**src/rtl/beta_mul_seq.sv**
```systemverilog
// Sequential 32x32 shift-and-add multiplier (low 32 bits of the product) for the Beta ALU MUL op.
// cla_add32 is the block's only adder; one radix-2 iteration per clock.

module cla_add32 (
    input  logic [31:0] a,
    input  logic [31:0] b,
    input  logic        ci,
    output logic [31:0] s,
    output logic        co,
    output logic        g,
    output logic        p
);
    logic [31:0] gi, pi, c;
    logic [7:0]  gg, gp;
    logic [8:0]  gc;

    assign gi = a & b;
    assign pi = a ^ b;
    assign gc[0] = ci;

    // 4-bit lookahead groups, second-level carry chained across groups
    for (genvar k = 0; k < 8; k++) begin : g_grp
        localparam int B = 4 * k;
        assign c[B]   = gc[k];
        assign c[B+1] = gi[B] | (pi[B] & gc[k]);
        assign c[B+2] = gi[B+1] | (pi[B+1] & gi[B]) | (pi[B+1] & pi[B] & gc[k]);
        assign c[B+3] = gi[B+2] | (pi[B+2] & gi[B+1]) | (pi[B+2] & pi[B+1] & gi[B])
                      | (pi[B+2] & pi[B+1] & pi[B] & gc[k]);
        assign gg[k]  = gi[B+3] | (pi[B+3] & gi[B+2]) | (pi[B+3] & pi[B+2] & gi[B+1])
                      | (pi[B+3] & pi[B+2] & pi[B+1] & gi[B]);
        assign gp[k]  = &pi[B+3:B];
        assign gc[k+1] = gg[k] | (gp[k] & gc[k]);
    end

    assign s  = pi ^ c;
    assign co = gc[8];
    assign g  = gc[8] & ~(&gp & ci);
    assign p  = &gp;
endmodule

// state | meaning
// IDLE  | waiting for start, no valid result
// RUN   | one shift-and-add iteration per clock
// DONE  | y holds a*b, waiting for next start
module beta_mul_seq #(
    parameter bit EARLY_EXIT = 1'b0
) (
    input  logic        clock,
    input  logic        reset_n,
    input  logic        start,
    input  logic [31:0] a,
    input  logic [31:0] b,
    output logic        busy,
    output logic        done,
    output logic [31:0] y
);
    typedef enum logic [1:0] {IDLE = 2'd0, RUN = 2'd1, DONE = 2'd2} state_t;

    state_t      state, state_nxt;
    logic [31:0] acc, acc_nxt, mcand, mcand_nxt, mplier, mplier_nxt;
    logic [4:0]  count, count_nxt;
    logic [31:0] sum, mplier_shr;
    logic        unused_co, unused_g, unused_p;

    cla_add32 u_add (
        .a  (acc),
        .b  (mcand & {32{mplier[0]}}),
        .ci (1'b0),
        .s  (sum),
        .co (unused_co),
        .g  (unused_g),
        .p  (unused_p)
    );

    assign mplier_shr = {1'b0, mplier[31:1]};

    always_comb begin
        state_nxt  = state;
        acc_nxt    = acc;
        mcand_nxt  = mcand;
        mplier_nxt = mplier;
        count_nxt  = count;
        case (state)
            IDLE, DONE: begin
                if (start) begin
                    acc_nxt    = '0;
                    mcand_nxt  = a;
                    mplier_nxt = b;
                    count_nxt  = '0;
                    state_nxt  = RUN;
                end
            end
            RUN: begin
                acc_nxt    = sum;
                mcand_nxt  = {mcand[30:0], 1'b0};
                mplier_nxt = mplier_shr;
                count_nxt  = count + 5'd1;
                if (count == 5'd31 || (EARLY_EXIT && mplier_shr == '0))
                    state_nxt = DONE;
            end
            default: state_nxt = IDLE;
        endcase
    end

    always_ff @(posedge clock) begin
        if (!reset_n) begin
            state  <= IDLE;
            acc    <= '0;
            mcand  <= '0;
            mplier <= '0;
            count  <= '0;
        end else begin
            state  <= state_nxt;
            acc    <= acc_nxt;
            mcand  <= mcand_nxt;
            mplier <= mplier_nxt;
            count  <= count_nxt;
        end
    end

    // outputs decode registered state only; acc is the product once in DONE
    assign busy = (state == RUN);
    assign done = (state == DONE);
    assign y    = acc;
endmodule

```
**config.mk**
```make
export PLATFORM = asap7
export DESIGN_NAME = beta_mul_seq
export DESIGN_NICKNAME = d
export VERILOG_FILES = /design/src/rtl/beta_mul_seq.sv
export SDC_FILE = /design/constraint.sdc
export NUM_CORES = 1
export LEC_CHECK = 0
export BUFFER_PORTS_ARGS = -buffer_cell BUFx2_ASAP7_75t_R
export CAP_MARGIN = 30
export CORE_UTILIZATION = 55
export CORNER = TC
export CTS_CLUSTER_SIZE = 14
export DETAILED_ROUTE_END_ITERATION = 6
export PLACE_DENSITY = 0.78
export SLEW_MARGIN = 20
export SYNTH_ARGS = -nofsm -noshare
export SYNTH_HDL_FRONTEND = slang
export SYNTH_SLANG_ARGS = --single-unit
```
**constraint.sdc**
```tcl
# times in ps, capacitances in fF
create_clock -name clock -period 2300 [get_ports clock]
set_input_delay 345 -clock clock [delete_from_list [all_inputs] [get_ports clock]]
set_output_delay 345 -clock clock [all_outputs]
set_load 5 [all_outputs]
```
==> metrics, run 1 <==
Hold Vio Cnt, Final=0; Clk pwr share=between 20% and 30%; final setup margin=~1600 ps; synthesized flop and latch total=between 100 and 150; IO Count=between 100 and 150; area of the multi-input gates=60.7 sq um; PortBufs=100; starting density of the core=between 50% and 60%; first-pass GRT wire length=around 3300 um; First-pass DRT Iterations=4; share of the synthesized area in the top cell type=about 30%; Max FO, Critical Path=a little over 70; hold endpoint=y[0]; Synth Instances=around 860; Startpoint Class=flip-flop; detailed-route wire length=around 2000 um; # setup viols final=0; Placeable Area=approximately 180 sq um; top area cells in the synthesized netlist=DFFHQNx1 30%, AO32x1 8.7%, AO21x1 8.4%; drt drc=0; MaxCap Viol Count=0; WHS Path Cells=2; crit share post-route=between 20% and 30%; Die Span X=roughly 16 um; max_slew headroom=a little under 30%; Pwr Total=0.112 mW; area leader, netlist=DFFHQNx1; All-Layer GR Usage=10.2%; sequential cell area=approximately 30 sq um; DIE AREA=~240 sq um; M2 Wirelength=between 700 and 800 um; XOR/XNOR Fraction of Synth Area=under 10%; Static Leak=approximately 110 nW; dpl cells=slightly below 1000; clk slew on worst S/H paths=around 33 ps; R2R Path End=y[27]; worst slew pin tran=between 200 and 250 ps; minimum clock period=just under 700 ps; Max clock buf depth=2; Worst Hold Launch=y[0]; Simple-Gate Fraction of Synth Area=roughly 21%; CTS tree=built; compound-cell area share of the yosys netlist=between 20 and 30%; sequential share of the synthesized area=29.8%; vias=about 7800; remaining antenna violation count after routing=0; post-place setup slack=1593 ps; RSZ-0062 raised after global routing=false; clock latency on the worst-skew pair=between 70 and 80 ps; Int Pwr=about 0.077 mW; Post-Layout Cell Count=about 1000; row count=49; Root Buffer=BUFx4; Final Max Tran Viols=0; CP Capture Type=output pin; clock sinks=103; via density per instance=between 7 and 8; H-Tree Level Count=3; Gates resized, CTS repair=0; Comb pwr share=20.2%; Yosys warnings=1; die height=approximately 16 um; ant diodes=0; RD Place Congestion=approximately 0.56; Yosys cell types=35; CTS Hold Buffers Added=0; Hold/Removal Path Class=reg -> reg; Post-Route Skew=around 6.4 ps; WL/cell=approximately 2 um; Synth Area per Inst=between 0.1 and 0.15 sq um; worst endpoint required time=1955 ps; worst r2r path cells=19; switch share=31.3%; M4 WL=~240 um; critical path arrival=approximately 340 ps; Fillers=around 1000; net count after synthesis=around 930; largest net degree at the start of global routing=between 90 and 100; combinational family with the most area after synthesis=compound AO/OA/AOI/OAI gates; share of cells above drive strength 1=40.8%; worst r2r src=mplier[0]; adder-cell area share of the yosys netlist=under 10%; Final TNS setup=0 ps; maximum VDD drop=about 0.37 mV; Psw=roughly 0.035 mW; M3 WL=963 um; R2R setup slack=~1600 ps; grt ovf=0; status=finished clean; CP Class=reg -> out; FMAX=between 1000 and 1500 MHz; area added between synthesis and finish=8.97%; pwr dens=between 1000 and 1500 nW/um^2; Cell Area, Synth=101 sq um; nets=slightly below 1000; Post-CTS Repair Setup Buffers=0; Final Util=approximately 61%; vias in the first global route=about 7000; CTS Buf Count=9; DRT iter0 DRCs=around 330; Reg power frac=a little over half; DP Wirelength=1350 um
## per-layer routing
metal  vias to the layer above  global-route usage [%]  share of wire [%]
M1                        3045                       -                  -
M2                        4144                    24.3                 38
M3                         495                    20.0                 48
M4                          67                    2.81                 12
M5                           0                    2.50                2.9
M6                           0                       0                  0
M7                           -                       0                  0
## layout by cell type, fill, tap and decap left out, types with 4 or more instances in the layout
master,count
OAI22x1,5
AND4x1,4
OR4x1,8
AO221x1,9
XOR2x2,8
AOI21x1,15
OR3x1,30
OAI21x1,5
AND2x2,83
DFFHQNx1,101
OA211x2,5
MAJx2,20
AO21x1,97
INVx1,106
BUFx4,9
NOR2x1,34
AO32x1,75
AND3x1,19
FAx1,9
OR2x2,40
OA21x2,49
XNOR2x2,28
BUFx2,101
BUFx3,5
NAND2x1,17
## worst max-delay path: stages (launching register included)
cell and delay [ps]:
DFFHQNx1 81, INVx2 107, NAND2x1 32, INVx1 21
BUFx2 31
## sequential cells by signal (all words and copies together) (netlist names)
register	cells
mcand	32
mplier	32
y	32
count	5
state	2
## final cells by class
type	instances	area share (%)
inverters	109	4.38
well taps	98	2.60
clock buffers	10	0.903
flip-flops and latches	103	27.4
multi-input cells	576	55.3
repair buffers	111	8.37
clock inverters	6	1.05
## metrics by stage
| step | hold slack (ps) | area (sq um) |
|---|---|---|
| floorplan | 67.7 | 101 |
| global placement | 70.0 | 106 |
| detailed placement | 70.8 | 106 |
| CTS | 71.0 | 109 |
| global route | 73.8 | 110 |
| finish | 70.4 | 110 |
## power groups by stage
stage | sequential (mW) | combinational, mW | clock, mW
global placement | 0.0610 | 0.0219 | 0
detailed placement | 0.0611 | 0.0223 | 0
global route | 0.0589 | 0.0238 | 0.0327
floorplan | 0.0599 | 0.0202 | 0
CTS | 0.0587 | 0.0224 | 0.0312
finish | 0.0587 | 0.0227 | 0.0309
## cells by family after synthesis
logic type	Yosys count
AND/OR/NAND/NOR	241
flip-flops	103
AO/OA/AOI/OAI	269
XOR/XNOR	37
buffers and inverters	178
adder cells (fa/ha/maj)	29
## worst max-delay path by stage
stage	start	to	slack [ps]	cells after the start
after floorplan	mplier[0]	y[27]	1495	26
after global placement	start	y[2]	1518	6
after detailed placement	start	y[31]	1593	8
after CTS	state[1]	done	1600	3
after global routing	state[0]	busy	1590	4
final	state[0]	busy	1610	4
## cells in the mapped netlist, drive strengths merged
cell type  number
AND2           83
AND3           19
AND4            4
AO21           98
AO211           1
AO221           9
AO32           75
AO33            1
AOI21          15
AOI22           1
BUF            69
DFFHQN        103
FA              9
INV           109
MAJ            20
NAND2          17
NOR2           34
NOR3            3
OA21           49
OA211           5
OA22            2
OA31            3
OAI21           5
OAI22           5
OR2            40
OR3            30
OR4             8
OR5             3
XNOR2          29
XOR2            8
No activity file was read; power rests on OpenSTA's default activity.
==> run 2, diff against run 1 <==
ABC_AREA = 1   (was unset)
CORE_UTILIZATION = 53   (was 55)
PLACE_DENSITY = 0.79   (was 0.78)
clock period = 570 ps   (was 2300 ps; I/O delays follow)
==> run 2 against run 1 <==
Register-to-register slack worse by 1600 ps. Count of clock-buffer cells in the layout is 1 higher. Total power grew to 4.0 times the previous value. First-iteration DRC count fell by 35%. Die area decreased by 4.1%. Final area is 7.2% lower. Non-clock buffer count increased by 1. Area after synthesis is 8.1% lower. Worst setup slack lost 1600 ps. Highest routed layer unchanged.
==> metrics, run 2 <==
Post-Route Skew=4.63 ps; status=finished clean; DIE AREA=roughly 230 sq um; CTS tree=built; Post-Layout Cell Count=about 990; vias in the first global route=between 6000 and 7000; synthesized flop and latch total=around 100; Gates resized, CTS repair=0; clock sinks=approximately 100; Cell Area, Synth=92.6 sq um; First-pass DRT Iterations=4; area leader, netlist=DFFHQNx1; nets=968; commonest non-fill, non-tap cells in the layout=149 x INVx1, 102 x AO21x1, 101 x AND2x2, 101 x DFFHQNx1, 100 x BUFx2; Post-CTS Repair Setup Buffers=0; share of the synthesized area in the top cell type=roughly 32%; IO Count=about 100; starting density of the core=between 50% and 60%; Max FO, Critical Path=4; top_reg_cell synth=DFFHQNx1; max_slew headroom=approximately two fifths; die height=between 15 and 20 um; PortBufs=100; CTS Buf Count=9; M4 WL=209 um; top-count cell post-synth=INVx1; CTS Hold Buffers Added=0; worst endpoint required time=around 620 ps; largest net degree at the start of global routing=84; most frequent cells after synthesis=150 x INVx1, 103 x DFFHQNx1, 102 x AO21x1; crit share post-route=a little over nine tenths; Final TNS setup=0 ps; grt ovf=0; remaining antenna violation count after routing=0; Static Leak=94.3 nW; top area cells in the synthesized netlist=DFFHQNx1 32%, AO21x1 9.6%, AND2x2 9.5%; R2R setup slack=28 ps; vias=7128; Placeable Area=around 170 sq um; critical path arrival=596 ps; commonest non-fill, non-tap cell in the layout=INVx1; CP Capture Type=flip-flop; Crit. Startpoint=mplier[0]; # setup viols final=0; row count=48; DP Wirelength=approximately 1200 um; maximum VDD drop=1.87 mV; Hold Vio Cnt, Final=0; All-Layer GR Usage=9.88%; RSZ-0062 raised after global routing=false; pwr dens=about 4400 nW/um^2; detailed-route wire length=~1800 um; Yosys warnings=1; MaxCap Viol Count=0; Yosys cell types=27; worst r2r src=mplier[0]; FMAX=approximately 1800 MHz; clock latency on the worst-skew pair=around 68 ps; Root Buffer=BUFx4; drt drc=0; net count after synthesis=895; Synth Area per Inst=around 0.11 sq um; ant diodes=0; DRT iter0 DRCs=210; Hold/Removal Path Class=in -> reg; Final Max Tran Viols=0; crit path to=y[27]; dpl cells=~1000; via density per instance=roughly 7.2; hold slack final=between 40 and 50 ps; R2R Path End=y[27]; M3 WL=~870 um; CP Class=reg -> reg; Max clock buf depth=2; worst slew pin tran=a little under 200 ps; Async SR Flop Fraction=0%; first-pass GRT wire length=~3000 um; Synth Instances=approximately 820; WL/cell=around 1.9 um; minimum clock period=~540 ps; M2 Wirelength=about 700 um; area added between synthesis and finish=10.1%; share of cells above drive strength 1=between 30 and 40%; Startpoint Class=flip-flop; Die Span X=roughly 15 um; clk slew on worst S/H paths=31 ps; worst r2r path cells=17; sequential share of the synthesized area=roughly a third; RD Place Congestion=~0.56; H-Tree Level Count=3
-- run 2: cell count changes after synthesis, sizes merged, moves of 26 or more --
cell,delta
OR2,-39
XNOR2,-28
AOI21,+26
INV,+44
OA21,-36
NAND2,+30
-- run 2: worst min path at each step --
stage	startpoint	endpoint	slack (ps)	cells past startpoint
6_report	start	state[1]	44	3
5_1_grt	start	state[1]	41	3
4_1_cts	start	state[1]	42	3
3_5_place_dp	y[28]	y[28]	70	2
3_3_place_gp	y[24]	y[24]	69	2
2_1_floorplan	y[24]	y[24]	67	2
-- run 2: cells by family after synthesis --
family / share of synthesized area (%)
AO/OA/AOI/OAI: 31.1
AND/OR/NAND/NOR: 21.7
buffers and inverters: 11.4
flip-flops: 32.4
adder cells (fa/ha/maj): 1.98
XOR/XNOR: 1.39
-- run 2: per-stage QoR --
step / worst slack [ps] / power [mW] / utilization, % / cell area (sq um)
floorplan: -9.20 / 0.324 / - / 93.0
global placement: 11.5 / 0.335 / 58.4 / 99.8
detailed placement: 3.24 / 0.336 / 58.4 / 99.8
CTS: 0.811 / 0.453 / 59.5 / 102
global route: 3.37 / 0.465 / 59.7 / 102
finish: 27.6 / 0.453 / 59.7 / 102
-- run 2: worst max-delay path, stage by stage (launching register included) --
cell,delay (ps)
DFFHQNx2,68
OR3x1,41
FAx1,27
INVx1,28
NAND2x1,24
OAI21x1,15
AOI21x1,28
NAND2x1,16
AOI21x1,25
AOI21x1,27
OAI21x1,29
AOI21x1,29
OAI21x1,31
FAx1,32
OA211x2,42
OR3x1,29
AO21x1,22
AOI21x1,12
-- run 2: metal layers --
layer  global-route usage, %  vias to the layer above  part of all wire (%)
M7                         0                        -                     0
M6                         0                        0                     0
M5                      3.15                        0                   3.7
M4                      3.11                       74                    11
M3                      19.4                      435                    47
M2                      22.6                     3767                    38
M1                         -                     2852                     -
-- run 2: layout make-up --
class                           instances  area [sq um]
Clock inverter                          5         0.467
Sequential cell                       103          30.1
Inverter                              153          6.75
Timing Repair Buffer                  112          8.46
Clock buffer                           11          1.33
Fill cell                             917          68.8
Multi-Input combinational cell        513          52.1
Tap cell                               96          2.80
-- run 2: power by group --
part	switching, mW	leakage [nW]	internal [mW]
Clock	0.0772	2.25	0.0483
Sequential	0.00505	23.0	0.227
Combinational	0.0530	69.1	0.0416
==> run 3, diff against run 2 <==
CORE_ASPECT_RATIO = 0.75   (was unset)
RECOVER_POWER = 25   (was unset)
==> run 3 against run 2 <==
Non-clock buffer count down 1. Hold slack improved by 2.0 ps. Register-to-register slack worse by 6 ps. Final area down 0.39%. Flip-flop and latch count stayed put. Routed wire length increased by 0.65%. Critical path type unchanged. Largest power group unchanged. Highest routed layer unchanged.
==> metrics, run 3 (synthesis results as in run 2) <==
status=finished clean; CTS Buf Count=9; WL/cell=roughly 1.9 um; Static Leak=93.7 nW; worst r2r src=mplier[0]; critical path arrival=602 ps; via density per instance=7.16; R2R Path End=y[27]; Fillers=a little over 1000; Max FO, Critical Path=4; clk slew on worst S/H paths=30 ps; Placeable Area=~170 sq um; first-pass GRT wire length=around 3000 um; MaxCap Viol Count=0; Max clock buf depth=2; CP Capture Type=flip-flop; First-pass DRT Iterations=5; worst endpoint required time=between 600 and 700 ps; CTS tree=built; vias=roughly 7000; largest net degree at the start of global routing=78; commonest non-fill, non-tap cells in the layout=150 x INVx1, 102 x AO21x1, 101 x AND2x2, 101 x BUFx2, 101 x DFFHQNx1; clock latency on the worst-skew pair=between 60 and 70 ps; Hold/Removal Path Class=in -> reg; PortBufs=100; maximum VDD drop=between 1.5 and 2 mV; Final Max Tran Viols=0; Hold Vio Cnt, Final=0; vias in the first global route=approximately 6600; max_slew headroom=32.5%; remaining antenna violation count after routing=0; Final Util=approximately three fifths; pwr dens=between 4000 and 5000 nW/um^2; drt drc=0; nets=approximately 970; die height=~13 um; R2R setup slack=22 ps; worst r2r path cells=17; crit share post-route=96.1%; M2 Wirelength=~730 um; All-Layer GR Usage=under 10%; M4 WL=around 240 um; row count=42; ant diodes=0; CP Class=reg -> reg; # setup viols final=0; dpl cells=963; Pwr Total=0.445 mW; DP Wirelength=roughly 1300 um; CTS Hold Buffers Added=0; M3 WL=837 um; DIE AREA=232 sq um; detailed-route wire length=between 1500 and 2000 um; share of cells above drive strength 1=a little under a third; commonest non-fill, non-tap cell in the layout=INVx1; Post-Route Skew=between 5 and 6 ps; starting density of the core=between 50% and 60%; Startpoint Class=flip-flop; H-Tree Level Count=3; grt ovf=0; area added between synthesis and finish=9.67%; RD Place Congestion=around 0.56; Crit. Startpoint=mplier[0]; Gates resized, CTS repair=0; clock sinks=about 100; worst slew pin tran=~220 ps; FMAX=1820 MHz; Die Span X=17.3 um; Post-Layout Cell Count=a little under 1000; DRT iter0 DRCs=approximately 210; Root Buffer=BUFx4; crit path to=y[27]; IO Count=between 100 and 150; minimum clock period=roughly 550 ps
[run 3: cell types whose count changed in the layout (fill, tap and decap cells not counted), sizes merged]
cell and change:
CKINVDC +1, BUF -2
[run 3: stage by stage]
step           cell area, sq um  hold WS [ps]  setup WS, ps  setup TNS [ps]
6_report                    102          45.7          22.0               0
5_1_grt                     102          41.3        -0.172          -0.172
4_1_cts                     101          43.0          12.3               0
3_5_place_dp               99.6          68.5          16.3               0
3_3_place_gp               99.6          69.0          22.5               0
2_1_floorplan              93.0          67.1         -9.20           -13.1
[run 3: timing repair]
item,CTS,global route
hold endpoints to repair,0,0
setup buffers,0,1
endpoints found under the setup margin,0,3
[run 3: routing by layer]
metal / vias up / share of wire [%] / GRT usage (%)
M6: 0 / 0 / 0
M3: 439 / 45 / 18.7
M7: - / 0 / 0
M4: 66 / 13 / 3.82
M2: 3665 / 39 / 23.4
M1: 2850 / - / -
M5: 0 / 2.7 / 2.18
[run 3: worst max-delay path, stage by stage (launching register included)]
cell	delay, ps
DFFHQNx2	69
OR3x1	41
FAx1	26
INVx1	28
NAND2x1	24
OAI21x1	15
AOI21x1	27
NAND2x1	16
AOI21x1	25
AOI21x1	27
OAI21x1	30
AOI21x1	29
OAI21x1	32
FAx1	35
OA211x2	43
OR3x1	29
AO21x1	22
AOI21x1	13
[run 3: worst min path at each step]
stage / slack (ps) / to / start / depth (start not counted)
global route: 41 / state[1] / start / 3
global placement: 69 / y[24] / y[24] / 2
finish: 46 / state[1] / start / 3
floorplan: 67 / y[24] / y[24] / 2
detailed placement: 68 / y[24] / y[24] / 2
CTS: 43 / state[1] / start / 3
[run 3: cell type report]
type	instances	area, sq um	share of cell area [%]
tap	84	2.45	2.41
timing repair buffer	111	8.37	8.24
inverter	153	6.74	6.64
multi-input combinational	513	52.1	51.3
clock inverter	6	0.860	0.847
sequential	103	30.1	29.6
clock buffer	10	0.991	0.977
[run 3: report_power, final]
group          switching, mW  leakage [nW]  internal (mW)
clock                 0.0804          1.98         0.0377
combinational         0.0529          68.7         0.0417
sequential           0.00518          23.0          0.227
